**src/rtl/tp_pkg.sv**
```systemverilog
// Shared types and helpers for the translate_predict_multi physical-PC predictor.
// Entry fields are sized for ASID_W <= 16 and MASK_W <= 16 (mask covers VA[27:12]).
package tp_pkg;

  localparam logic [31:0] RESET_PC = 32'h1fc0_0000;
  localparam int          ASID_MAX = 16;

  typedef struct packed {
    logic                valid;
    logic [ASID_MAX-1:0] asid;
    logic [15:0]         vpn;
    logic [15:0]         mask;
    logic [19:0]         ppn;
  } tp_entry_t;

  // Masked VA bits pass straight through; unmasked bits come from the translation.
  function automatic logic [31:0] tp_merge(input logic [19:0] ppn,
                                           input logic [15:0] mask,
                                           input logic [31:0] va);
    return {ppn[19:16], (ppn[15:0] & ~mask) | (va[27:12] & mask), va[11:0]};
  endfunction

endpackage

```
**src/rtl/tp_cam.sv**
```systemverilog
// Fully associative match over the prediction table; lowest matching index wins.
module tp_cam
  import tp_pkg::*;
#(
  parameter int ENTRIES = 4,
  localparam int IDX_W  = $clog2(ENTRIES)
) (
  input  tp_entry_t           entries [ENTRIES],
  input  logic [ASID_MAX-1:0] asid,
  input  logic [15:0]         vpn,
  output logic                hit,
  output logic [IDX_W-1:0]    idx
);

  // Scan downward so the last assignment is the lowest matching index.
  always_comb begin
    hit = 1'b0;
    idx = '0;
    for (int i = ENTRIES - 1; i >= 0; i--) begin
      if (entries[i].valid && (entries[i].asid == asid) &&
          (((entries[i].vpn ^ vpn) & ~entries[i].mask) == 16'h0)) begin
        hit = 1'b1;
        idx = IDX_W'(i);
      end
    end
  end

endmodule

```
**src/rtl/translate_predict_multi.sv**
```systemverilog
// Zero-latency physical fetch-address predictor with one-cycle misprediction flush.
// Optional hit/flush statistics counters are enabled with TP_STATS_EN.
module translate_predict_multi
  import tp_pkg::*;
#(
  parameter int ENTRIES = 4,
  parameter int MASK_W  = 16,
  parameter int ASID_W  = 8
) (
  input  logic              clk,
  input  logic              rst_n,
  input  logic              stall,
  input  logic              inval,
  input  logic [ASID_W-1:0] asid,
  input  logic [31:0]       vPC,
  input  logic [MASK_W-1:0] pageMask,
  input  logic [31:0]       pPCin,
  output logic [31:0]       pPCOut,
  output logic              flush
`ifdef TP_STATS_EN
  ,
  output logic [31:0]       hitCount,
  output logic [31:0]       flushCount
`endif
);

  localparam int IDX_W = $clog2(ENTRIES);

  tp_entry_t           entries_q [ENTRIES];
  logic [IDX_W-1:0]    rr_ptr;
  logic [31:0]         ppc_last;
  logic [15:0]         mask_last;
  logic [ASID_MAX-1:0] asid_q;
  logic [15:0]         vpn_q;
  logic [31:0]         pred_q;
  logic                hit_q;
  logic [IDX_W-1:0]    idx_q;

  logic [ASID_MAX-1:0] asid_x;
  logic                hit;
  logic [IDX_W-1:0]    hit_idx;
  logic [31:0]         pred;
  tp_entry_t           wr_entry;
  logic [IDX_W-1:0]    wr_idx;

  assign asid_x = ASID_MAX'(asid);

  tp_cam #(.ENTRIES(ENTRIES)) u_cam (
    .entries (entries_q),
    .asid    (asid_x),
    .vpn     (vPC[27:12]),
    .hit     (hit),
    .idx     (hit_idx)
  );

  assign pred   = hit ? tp_merge(entries_q[hit_idx].ppn, entries_q[hit_idx].mask, vPC)
                      : tp_merge(ppc_last[31:12], mask_last, vPC);
  assign flush  = (ppc_last != pred_q);
  assign pPCOut = flush ? ppc_last : pred;

  // A wrong hit is corrected in place; only a wrong miss consumes the victim slot.
  always_comb begin
    wr_entry       = '0;
    wr_entry.valid = 1'b1;
    wr_entry.asid  = asid_q;
    wr_entry.vpn   = vpn_q;
    wr_entry.mask  = mask_last;
    wr_entry.ppn   = ppc_last[31:12];
    wr_idx         = hit_q ? idx_q : rr_ptr;
  end

  always_ff @(posedge clk or negedge rst_n) begin
    if (!rst_n) begin
      for (int i = 0; i < ENTRIES; i++) entries_q[i] <= '0;
      rr_ptr <= '0;
    end else if (inval) begin
      for (int i = 0; i < ENTRIES; i++) entries_q[i].valid <= 1'b0;
    end else if (!stall && flush) begin
      entries_q[wr_idx] <= wr_entry;
      if (!hit_q) rr_ptr <= rr_ptr + 1'b1;
    end
  end

  always_ff @(posedge clk or negedge rst_n) begin
    if (!rst_n) begin
      ppc_last  <= RESET_PC;
      mask_last <= '1;
      asid_q    <= '0;
      vpn_q     <= '0;
      pred_q    <= RESET_PC;
      hit_q     <= 1'b0;
      idx_q     <= '0;
    end else if (!stall) begin
      ppc_last  <= pPCin;
      mask_last <= 16'(pageMask);
      asid_q    <= asid_x;
      vpn_q     <= vPC[27:12];
      pred_q    <= pred;
      hit_q     <= hit;
      idx_q     <= hit_idx;
    end
  end

`ifdef TP_STATS_EN
  logic [31:0] hit_cnt;
  logic [31:0] flush_cnt;

  always_ff @(posedge clk or negedge rst_n) begin
    if (!rst_n) begin
      hit_cnt   <= '0;
      flush_cnt <= '0;
    end else if (!stall) begin
      if (hit && (hit_cnt != '1))     hit_cnt   <= hit_cnt + 32'd1;
      if (flush && (flush_cnt != '1)) flush_cnt <= flush_cnt + 32'd1;
    end
  end

  assign hitCount   = hit_cnt;
  assign flushCount = flush_cnt;
`endif

endmodule

```
**config.mk**
```make
export PLATFORM = ihp-sg13g2
export DESIGN_NAME = translate_predict_multi
export DESIGN_NICKNAME = d
export VERILOG_FILES = /design/src/rtl/tp_pkg.sv /design/src/rtl/tp_cam.sv /design/src/rtl/translate_predict_multi.sv
export SDC_FILE = /design/constraint.sdc
export NUM_CORES = 1
export LEC_CHECK = 0
export ABC_CLOCK_PERIOD_IN_PS = 5600
export BUFFER_PORTS_ARGS = -buffer_cell sg13g2_buf_1
export CORE_MARGIN = 35
export CORE_UTILIZATION = 50
export CTS_CLUSTER_SIZE = 8
export DETAILED_ROUTE_END_ITERATION = 7
export PLACE_DENSITY = 0.7
export RECOVER_POWER = 100
export SETUP_SLACK_MARGIN = 0.2
export SLEW_MARGIN = 20
export SYNTH_ARGS = -nofsm -noshare
export SYNTH_HDL_FRONTEND = slang
export SYNTH_HIERARCHICAL = 1
export SYNTH_SLANG_ARGS = --single-unit
```
**constraint.sdc**
```tcl
create_clock -name clk -period 5.6 [get_ports clk]
set_clock_uncertainty 0.05 [all_clocks]
set_input_delay 0.28 -clock clk [delete_from_list [all_inputs] [get_ports clk]]
set_output_delay 0.28 -clock clk [all_outputs]
set_load 0.01 [all_outputs]
```
==> results of run 1 <==
==> layout make-up <==
class / count / area [um2]
repair buffers: 272 / 2019
clock buffers: 58 / 2435
tie cells: 70 / 508.0
flip-flops and latches: 353 / 17290
clock inverters: 1 / 5.443
fillers: 3125 / 27320
inverters: 90 / 489.9
multi-input cells: 829 / 13160
==> routing by layer <==
metal   GRT usage (%)  vias up  part of all wire, %
Metal3          12.69      100                   46
Metal5              0        -                    0
Metal4         0.1179        0                  1.1
Metal1              -     5598                    -
Metal2          18.15     5180                   53
==> cell usage after synthesis (all sizes together) (14+ instances only) <==
library cell	instances
a21oi	33
a22oi	26
buf	82
dfrbpq	353
inv	90
mux2	436
mux4	20
nand2	20
nand2b	17
nand4	14
nor2	35
nor4	25
o21ai	24
xor2	152
==> sequential cells by signal (all words and copies together), names as in the netlist <==
signal	flops
asid_q	8
entries_q	244
vpn_q	16
rr_ptr	2
idx_q	2
pred_q	32
ppc_last	32
mask_last	16
hit_q	1
==> worst max-delay path: stages (launching register included) <==
cell	delay [ns]
dfrbpq_1	0.19
xor2_1	0.11
nor4_1	0.28
nand4_1	0.27
nor4_1	0.26
a21oi_1	0.07
nor2_1	0.54
buf_1	0.41
mux4_1	0.31
nand2_1	0.05
o21ai_1	0.15
mux2_1	0.19
buf_1	0.11
==> kinds of logic (layout without fill, tap and decap cells) <==
group                     count (synthesis)  after routing  synth area share, %
DFF                                     353            353                53.82
other                                     1             70              0.02259
xor gates and xnor gates                158            158                7.137
buffers and inverters                   172            421                5.104
muxes                                   456            456                27.02
and+or+nand+nor                         128            128                4.235
AOI/OAI and AO/OA                        87             87                2.668
==> timing repair <==
action | CTS | global route
hold buffers | 1 | 4
setup endpoints to repair | 0 | 0
endpoints found under the hold margin | 1 | 4
==> power breakdown <==
group	total (uW)	switching, uW	internal, uW
clock network	2130	746	1380
registers	5070	430	4640
logic	1630	615	1020
==> how the worst min path moves through the flow <==
stage               slack, ns     startpoint            end
floorplan                0.22  entries_q[68]  entries_q[68]
global placement         0.23     pred_q[28]     pred_q[28]
detailed placement       0.24     pred_q[28]     pred_q[28]
CTS                     0.003    pageMask[5]   mask_last[5]
global route           0.0008      pPCin[25]   ppc_last[25]
finish                   0.03    pageMask[5]   mask_last[5]
==> per-stage QoR <==
stage               utilization [%]  hold WS, ns  cells
finish                        56.80      0.03390   1673
global route                  56.80    0.0008144   1673
CTS                           56.75     0.002875   1669
detailed placement            52.86       0.2378   1609
global placement              52.86       0.2320   1609
floorplan                         -       0.2191   1424
==> impl_metrics.py, run 1 <==
metrics = {
    "setup_path": {
        "reg2reg_depth": 8,
        "critPathArrivalTime_ns": 3.27,
        "r2r-start": "ppc_last[21]",
        "rr_endpoint": "entries_q[59]",
        "crit_start": "entries_q[194]",
        "r2r_slack_ns": 2.62,
        "cp-endpoint": "pPCOut[25]",
        "cp.required_ns": 5.27,
        "setup.worst_path.start_class": "flop",
        "crit_type": "flop to output pin",
        "critPathMaxFanout": 7,
        "end_kind": "output pin",
    },
    "run_status": {
        "status": "complete, no violations",
    },
    "routing": {
        "drtIter0Drc": 452,
        "vias": 10880,
        "ant_nets": 0,
        "wl_metal2_um": 32730,
        "via_per_inst": 6.502,
        "wl_metal4_um": 652,
        "wl_per_cell_um": 36.95,
        "wl_um": 61810,
        "metal3_length_um": 28430,
        "dr.pass1.iters": 4,
        "drc_errors": 0,
    },
    "synthesis": {
        "yosysSeqAreaShare_pct": 53.82,
        "syn_avg_cell_area_um2": 23.72,
        "yosys_warnings": 4,
        "yosys-top-cells-area": "dfrbpq_1, mux2_1, xor2_1",
        "yosys.area.top_type_share_pct": 53.82,
        "ys_seq_elements": 353,
        "synthDistinctLibCells": 32,
        "synth-main-ff-cell": "dfrbpq_1",
        "yosys.area.top_type": "dfrbpq_1",
        "synthCells": 1355,
        "synth_area_um2": 32130,
    },
    "die": {
        "dieHeight_um": 323.5,
        "row_count": 66,
        "start_util_pct": 50.82,
        "io_pins": 125,
        "die-area_um2": 104700,
        "die_w_um": 323.5,
        "core-area_um2": 63230,
        "tap-cell-count": 0,
    },
    "clock_tree": {
        "ctsResizeCount": 0,
        "clkSlewWorstSetupHoldPaths_ns": 0.03,
        "ctsHtreeMaxLevel": 3,
        "clk_latency_ns": 0.33,
        "cts_made_buffers": 54,
        "cts_setup_buffers": 0,
        "cts_root_buf": "buf_8",
        "clock_sinks": 353,
        "cts.path.max_buffers": 3,
        "cts_tree": "built",
    },
    "cells_and_area": {
        "most-common-layout-cells": "mux2_1, dfrbpq_1, buf_1",
        "fin_area_um2": 35910,
        "layout.nets": 1762,
        "syn2layout_area_growth_pct": 11.76,
        "drive_above_1_share_pct": 4.782,
        "final_common_cell": "mux2_1",
        "insertedDiodeCount": 0,
    },
    "sta": {
        "setup_violations": 0,
        "fin_ws_ns": 2.004,
        "tns_ns": 0,
        "post-route-period-util_pct": 64.22,
        "rsz0062_at_grt": "false",
        "slew_headroom_pct": 72.39,
        "drv_slew": 0,
        "fanout_violations": 0,
        "finalHoldViolations": 0,
        "max_freq_mhz": 278.1,
        "period_minus_slack_ns": 3.596,
        "tightest_slew_ns": 0.6922,
    },
    "place": {
        "dpl.hpwl_um": 47810,
        "dpl_cell_area_um2": 33420,
        "io_buffers": 120,
        "dp_slack_ns": 2.082,
        "gp_congestion": 0.5224,
    },
    "power": {
        "p_per_area_nw_per_um2": 246.0,
        "power_uw": 8836,
        "ir_worst_vdd_v": 0.003827,
        "leakagePower_uw": 1.969,
    },
    "run": {
        "cap_viol_max_count": 0,
    },
    "global_routing": {
        "grt_max_degree": 9,
        "grt_antenna_before_repair": 0,
        "grtUsageTotal_pct": 7.610,
        "overflow": 0,
        "grt_pass1_wl_um": 91630,
        "grt_pass1_vias": 12030,
    },
    "min_path": {
        "hold_class": "input pin to flop",
        "holdPathStages": 2,
    },
}
Power figures use the tool's default switching activity.
==> run 2, diff against run 1 <==
--- a/config.mk
+++ b/config.mk
@@ -5,13 +5,13 @@
 export SDC_FILE = /design/constraint.sdc
 export NUM_CORES = 1
 export LEC_CHECK = 0
-export ABC_CLOCK_PERIOD_IN_PS = 5600
+export ABC_CLOCK_PERIOD_IN_PS = 3200
 export BUFFER_PORTS_ARGS = -buffer_cell sg13g2_buf_1
 export CORE_MARGIN = 35
 export CORE_UTILIZATION = 50
 export CTS_CLUSTER_SIZE = 8
 export DETAILED_ROUTE_END_ITERATION = 7
-export PLACE_DENSITY = 0.7
+export PLACE_DENSITY = 0.73
 export RECOVER_POWER = 100
 export SETUP_SLACK_MARGIN = 0.2
 export SLEW_MARGIN = 20
==> constraint.sdc (replaced) <==
create_clock -name clk -period 3.2 [get_ports clk]
set_clock_uncertainty 0.05 [all_clocks]
set_input_delay 0.16 -clock clk [delete_from_list [all_inputs] [get_ports clk]]
set_output_delay 0.16 -clock clk [all_outputs]
set_load 0.01 [all_outputs]
==> impl_metrics.py, run 2 (same netlist as run 1, synthesis figures left out) <==
metrics = {
    "cells_and_area": {
        "syn2layout_area_growth_pct": 15.00,
        "layout.nets": 1833,
        "top_regs": "entries_q x244, ppc_last x32, pred_q x32",
        "insertedDiodeCount": 0,
        "multi_input_area_um2": 13170,
        "largest_register_ffs": 244,
        "fillers": 3066,
        "final_common_cell": "mux2_1",
        "drive_above_1_share_pct": 5.103,
        "most-common-layout-cells": "mux2_1, dfrbpq_1, buf_1",
        "largest-register": "entries_q",
        "regArea_um2": 17290,
    },
    "min_path": {
        "hold_class": "input pin to flop",
    },
    "die": {
        "die-area_um2": 104700,
        "die_w_um": 323.5,
        "row_count": 66,
        "dieHeight_um": 323.5,
        "start_util_pct": 50.82,
        "core-area_um2": 63230,
        "io_pins": 125,
        "tap-cell-count": 0,
    },
    "setup_path": {
        "critPathMaxFanout": 5,
        "r2r_slack_ns": 0.38,
        "cp.required_ns": 2.99,
        "crit_start": "entries_q[48]",
        "critPathArrivalTime_ns": 2.69,
        "crit_type": "flop to output pin",
        "r2r-start": "ppc_last[15]",
        "setup.worst_path.start_class": "flop",
        "reg2reg_depth": 7,
        "cp-endpoint": "pPCOut[21]",
        "rr_endpoint": "entries_q[52]",
        "end_kind": "output pin",
    },
    "sta": {
        "slew_headroom_pct": 70.31,
        "hold_slack_ns": 0.05824,
        "period_minus_slack_ns": 2.901,
        "max_freq_mhz": 344.7,
        "tns_ns": 0,
        "drv_slew": 0,
        "fanout_violations": 0,
        "finalHoldViolations": 0,
        "tightest_slew_ns": 0.7445,
        "rsz0062_at_grt": "true",
        "setup_violations": 0,
        "post-route-period-util_pct": 90.66,
    },
    "clock_tree": {
        "ctsHtreeMaxLevel": 3,
        "cts_setup_buffers": 0,
        "cts_root_buf": "buf_8",
        "clock_sinks": 353,
        "clk_latency_ns": 0.33,
        "cts_made_buffers": 54,
        "cts.path.max_buffers": 3,
        "clkSlewWorstSetupHoldPaths_ns": 0.03,
        "cts_tree": "built",
    },
    "global_routing": {
        "grt_max_degree": 9,
        "overflow": 0,
        "grtUsageTotal_pct": 7.792,
        "grt_antenna_before_repair": 0,
        "grt_pass1_wl_um": 93750,
        "grt_pass1_vias": 12400,
    },
    "routing": {
        "drtIter0Drc": 521,
        "drc_errors": 0,
        "dr.pass1.iters": 4,
        "wl_um": 63020,
        "metal3_length_um": 28760,
        "vias": 11190,
        "ant_nets": 0,
        "wl_metal2_um": 32930,
        "wl_metal4_um": 1329,
        "wl_per_cell_um": 36.13,
        "via_per_inst": 6.413,
    },
    "power": {
        "ir_worst_vdd_v": 0.005307,
        "leakagePower_uw": 1.923,
        "p_per_area_nw_per_um2": 419.8,
    },
    "place": {
        "dpl.hpwl_um": 48310,
        "io_buffers": 120,
        "gp_congestion": 0.5255,
    },
    "run_status": {
        "status": "complete, no violations",
    },
    "run": {
        "cap_viol_max_count": 0,
    },
}
[run 2: cell type report]
cell class	instances	area share (%)
Clock buffer	58	6.589
Clock inverter	1	0.01473
Inverter	90	1.326
Multi-Input combinational cell	829	35.62
Sequential cell	353	46.79
Tie cell	70	1.375
Timing Repair Buffer	343	8.278
[run 2: worst max-delay path: stages, from the launching register on]
cell	delay (ns)
dfrbpq_1	0.18
xor2_1	0.11
a221oi_1	0.26
nand4_1	0.35
nor4_2	0.24
a21oi_1	0.11
nor2_1	0.20
buf_2	0.24
mux4_1	0.27
mux2_1	0.18
mux2_1	0.14
buf_1	0.10
[run 2: power breakdown]
part	total (uW)	switching, uW	internal (uW)
registers	8870	747	8130
logic	2930	1100	1820
clock network	3710	1290	2420
total	15500	3140	12400
[run 2: per-layer routing]
layer   vias up  track usage [%]  share of wire [%]
Metal3      170            12.93                 46
Metal5        -                0             0.0016
Metal1     5749                -                  -
Metal2     5264            18.58                 52
Metal4        2           0.2155                2.1
[run 2: how the worst min path moves through the flow]
stage / startpoint / to / slack [ns] / depth (start not counted)
floorplan: pageMask[10] / mask_last[10] / 0.18 / 1
CTS: vPC[16] / vpn_q[4] / 0.02 / 2
detailed placement: rr_ptr[1] / rr_ptr[1] / 0.24 / 1
global route: vPC[16] / vpn_q[4] / 0.03 / 2
global placement: pred_q[28] / pred_q[28] / 0.23 / 2
finish: vPC[16] / vpn_q[4] / 0.06 / 2
[run 2: metrics by stage]
step | total power (uW) | cells | setup WS [ns] | utilization (%) | area, um2
after floorplan | 10980 | 1424 | 1.143 | - | 32640
after global placement | 11720 | 1625 | 0.4984 | 53.18 | 33620
after detailed placement | 11810 | 1625 | 0.5074 | 53.18 | 33620
after CTS | 15560 | 1744 | 0.2207 | 58.59 | 37040
after global routing | 16040 | 1744 | 0.1136 | 58.45 | 36960
final | 15510 | 1744 | 0.2988 | 58.45 | 36960
[run 2: what timing repair did]
| item | 4_1_cts | 5_1_grt |
|---|---|---|
| resized for setup | 0 | 7 |
| endpoints found under the setup margin | 0 | 19 |
| endpoints found under the hold margin | 60 | 0 |
| hold buffers | 60 | 0 |
==> run 3, diff against run 2 <==
--- a/config.mk
+++ b/config.mk
@@ -7,7 +7,6 @@
 export LEC_CHECK = 0
 export ABC_CLOCK_PERIOD_IN_PS = 3200
 export BUFFER_PORTS_ARGS = -buffer_cell sg13g2_buf_1
-export CORE_MARGIN = 35
 export CORE_UTILIZATION = 50
 export CTS_CLUSTER_SIZE = 8
 export DETAILED_ROUTE_END_ITERATION = 7
@@ -17,5 +16,4 @@
 export SLEW_MARGIN = 20
 export SYNTH_ARGS = -nofsm -noshare
 export SYNTH_HDL_FRONTEND = slang
-export SYNTH_HIERARCHICAL = 1
 export SYNTH_SLANG_ARGS = --single-unit
==> impl_metrics.py, run 3 <==
metrics = {
    "run_status": {
        "status": "complete, no violations",
    },
    "global_routing": {
        "grt_max_degree": 9,
        "grt_pass1_wl_um": 101600,
        "overflow": 0,
        "grtUsageTotal_pct": 10.26,
        "grt_pass1_vias": 13610,
        "grt_antenna_before_repair": 0,
    },
    "routing": {
        "drtIter0Drc": 842,
        "dr.pass1.iters": 5,
        "wl_um": 67210,
        "wl_per_cell_um": 35.38,
        "via_per_inst": 6.856,
        "ant_nets": 0,
        "vias": 13030,
        "drc_errors": 0,
    },
    "power": {
        "seqPwrFrac_pct": 57.6,
        "p_clk_share_pct": 23.9,
        "ir_worst_vdd_v": 0.005499,
        "leakagePower_uw": 2.051,
        "switchingPower_uw": 3522,
        "swShare_pct": 22.65,
        "p_int_uw": 12030,
        "p_per_area_nw_per_um2": 425.3,
        "combPwrFrac_pct": 18.5,
    },
    "place": {
        "dpl_cell_area_um2": 33140,
        "gp_congestion": 0.5443,
        "io_buffers": 120,
        "dpl.hpwl_um": 50450,
        "dp_slack_ns": 0.4736,
    },
    "min_path": {
        "hold_class": "input pin to flop",
        "holdPathStages": 2,
    },
    "cells_and_area": {
        "multi_input_area_um2": 13010,
        "largest-register": "entries_q",
        "most-common-layout-cells": "dfrbpq_1, buf_1, mux2_1",
        "top_regs": "entries_q x244, ppc_last x32, pred_q x32",
        "drive_above_1_share_pct": 3.684,
        "final_core_util_pct": 56.33,
        "layout.nets": 1989,
        "insertedDiodeCount": 0,
        "final_common_cell": "dfrbpq_1",
        "syn2layout_area_growth_pct": 10.83,
        "largest_register_ffs": 244,
        "regArea_um2": 17290,
        "fillers": 3261,
        "fin_area_um2": 36570,
    },
    "synthesis": {
        "syn-num-nets": 1721,
        "synth-main-ff-cell": "dfrbpq_1",
        "ys_top_cells_by_count": "dfrbpq_1, mux2_1, o21ai_1, nand2_1, xor2_1",
        "synthCells": 1629,
        "yosysSeqAreaShare_pct": 52.41,
        "ys_seq_elements": 353,
        "yosys-top-cells-area": "dfrbpq_1, mux2_1, o21ai_1",
        "synth_area_um2": 32990,
        "yosys.area.top_type_share_pct": 52.41,
        "yosys_warnings": 1,
        "yosys.area.top_type": "dfrbpq_1",
        "synthDistinctLibCells": 33,
        "syn_avg_cell_area_um2": 20.25,
        "yosys.cell_count.top_type": "dfrbpq_1",
    },
    "clock_tree": {
        "ctsHtreeMaxLevel": 3,
        "cts_made_buffers": 54,
        "cts_tree": "built",
        "clk_latency_ns": 0.33,
        "cts_root_buf": "buf_8",
        "ctsResizeCount": 0,
        "cts.path.max_buffers": 3,
        "clkSlewWorstSetupHoldPaths_ns": 0.03,
        "clock_sinks": 353,
    },
    "setup_path": {
        "crit_start": "entries_q[109]",
        "cp.required_ns": 2.99,
        "critPathArrivalTime_ns": 2.64,
        "crit_type": "flop to output pin",
        "cp-endpoint": "pPCOut[31]",
        "r2r-start": "ppc_last[23]",
        "reg2reg_depth": 10,
        "r2r_slack_ns": 0.46,
        "critPathMaxFanout": 8,
        "end_kind": "output pin",
        "rr_endpoint": "entries_q[112]",
        "setup.worst_path.start_class": "flop",
    },
    "die": {
        "core-area_um2": 64920,
        "tap-cell-count": 0,
        "start_util_pct": 50.83,
        "row_count": 67,
        "io_pins": 125,
        "die_w_um": 291.9,
        "dieHeight_um": 291.9,
        "die-area_um2": 85200,
    },
    "sta": {
        "setup_violations": 0,
        "fin_ws_ns": 0.3501,
        "slew_headroom_pct": 70.83,
        "fanout_violations": 0,
        "max_freq_mhz": 350.9,
        "tns_ns": 0,
        "finalHoldViolations": 0,
        "period_minus_slack_ns": 2.850,
        "drv_slew": 0,
        "rsz0062_at_grt": "false",
        "tightest_slew_ns": 0.7314,
        "post-route-period-util_pct": 89.06,
    },
    "run": {
        "cap_viol_max_count": 0,
    },
}
-- run 3: cells by family after synthesis --
| family | synth area share [%] |
|---|---|
| DFF | 52.41 |
| buffers and inverters | 8.106 |
| muxes | 17.27 |
| xor gates and xnor gates | 5.631 |
| and+or+nand+nor | 8.980 |
| AOI/OAI and AO/OA | 7.602 |
-- run 3: worst min path at each step --
| stage | start | end | slack (ns) |
|---|---|---|---|
| 3_3_place_gp | rr_ptr[1] | rr_ptr[1] | 0.22 |
| 5_1_grt | vPC[22] | vpn_q[10] | 0.003 |
| 3_5_place_dp | rr_ptr[0] | rr_ptr[0] | 0.23 |
| 6_report | vPC[26] | vpn_q[14] | 0.05 |
| 4_1_cts | vPC[19] | vpn_q[7] | 0.01 |
| 2_1_floorplan | pPCin[23] | ppc_last[23] | 0.18 |
-- run 3: final cells by class --
cell class	count	area share, %
Multi-Input combinational cell	1023	35.57
Clock buffer	58	6.658
Timing Repair Buffer	390	9.348
Clock inverter	1	0.01488
Inverter	75	1.116
Sequential cell	353	47.29
-- run 3: metrics by stage --
stage | hold slack [ns] | power, uW | cells
CTS | 0.01074 | 15530 | 1894
global placement | 0.2214 | 11650 | 1775
finish | 0.04546 | 15550 | 1900
global route | 0.003158 | 16110 | 1900
detailed placement | 0.2260 | 11770 | 1775
floorplan | 0.1821 | 10860 | 1629
-- run 3: power groups by stage --
stage                     Clock (uW)  Sequential [uW]  Combinational (uW)
final                           3710             8960                2870
after global routing            3870             9100                3140
after CTS                       3720             8960                2850
after detailed placement           0             8990                2780
after global placement             0             8950                2700
after floorplan                    0             8650                2210
-- run 3: timing repair --
| action | 4_1_cts | 5_1_grt |
|---|---|---|
| setup buffers | 0 | 5 |
| endpoints found under the hold margin | 60 | 1 |
| hold buffers | 60 | 1 |
| setup endpoints to repair | 0 | 15 |
-- run 3: routing by layer --
| metal | wire [um] | vias to the layer above | track usage (%) |
|---|---|---|---|
| Metal5 | 71 | - | 0 |
| Metal3 | 31030 | 333 | 16.85 |
| Metal4 | 2152 | 10 | 0.07538 |
| Metal1 | - | 6429 | - |
| Metal2 | 33960 | 6255 | 24.86 |
-- run 3: worst max-delay path, stage by stage (launching register included) --
cell      delay [ns]
dfrbpq_1        0.18
xor2_1          0.11
a22oi_1         0.20
nand4_1         0.36
nor3_1          0.32
buf_1           0.17
buf_1           0.22
buf_1           0.21
mux2_1          0.20
a21o_1          0.12
a22oi_1         0.11
buf_1           0.13
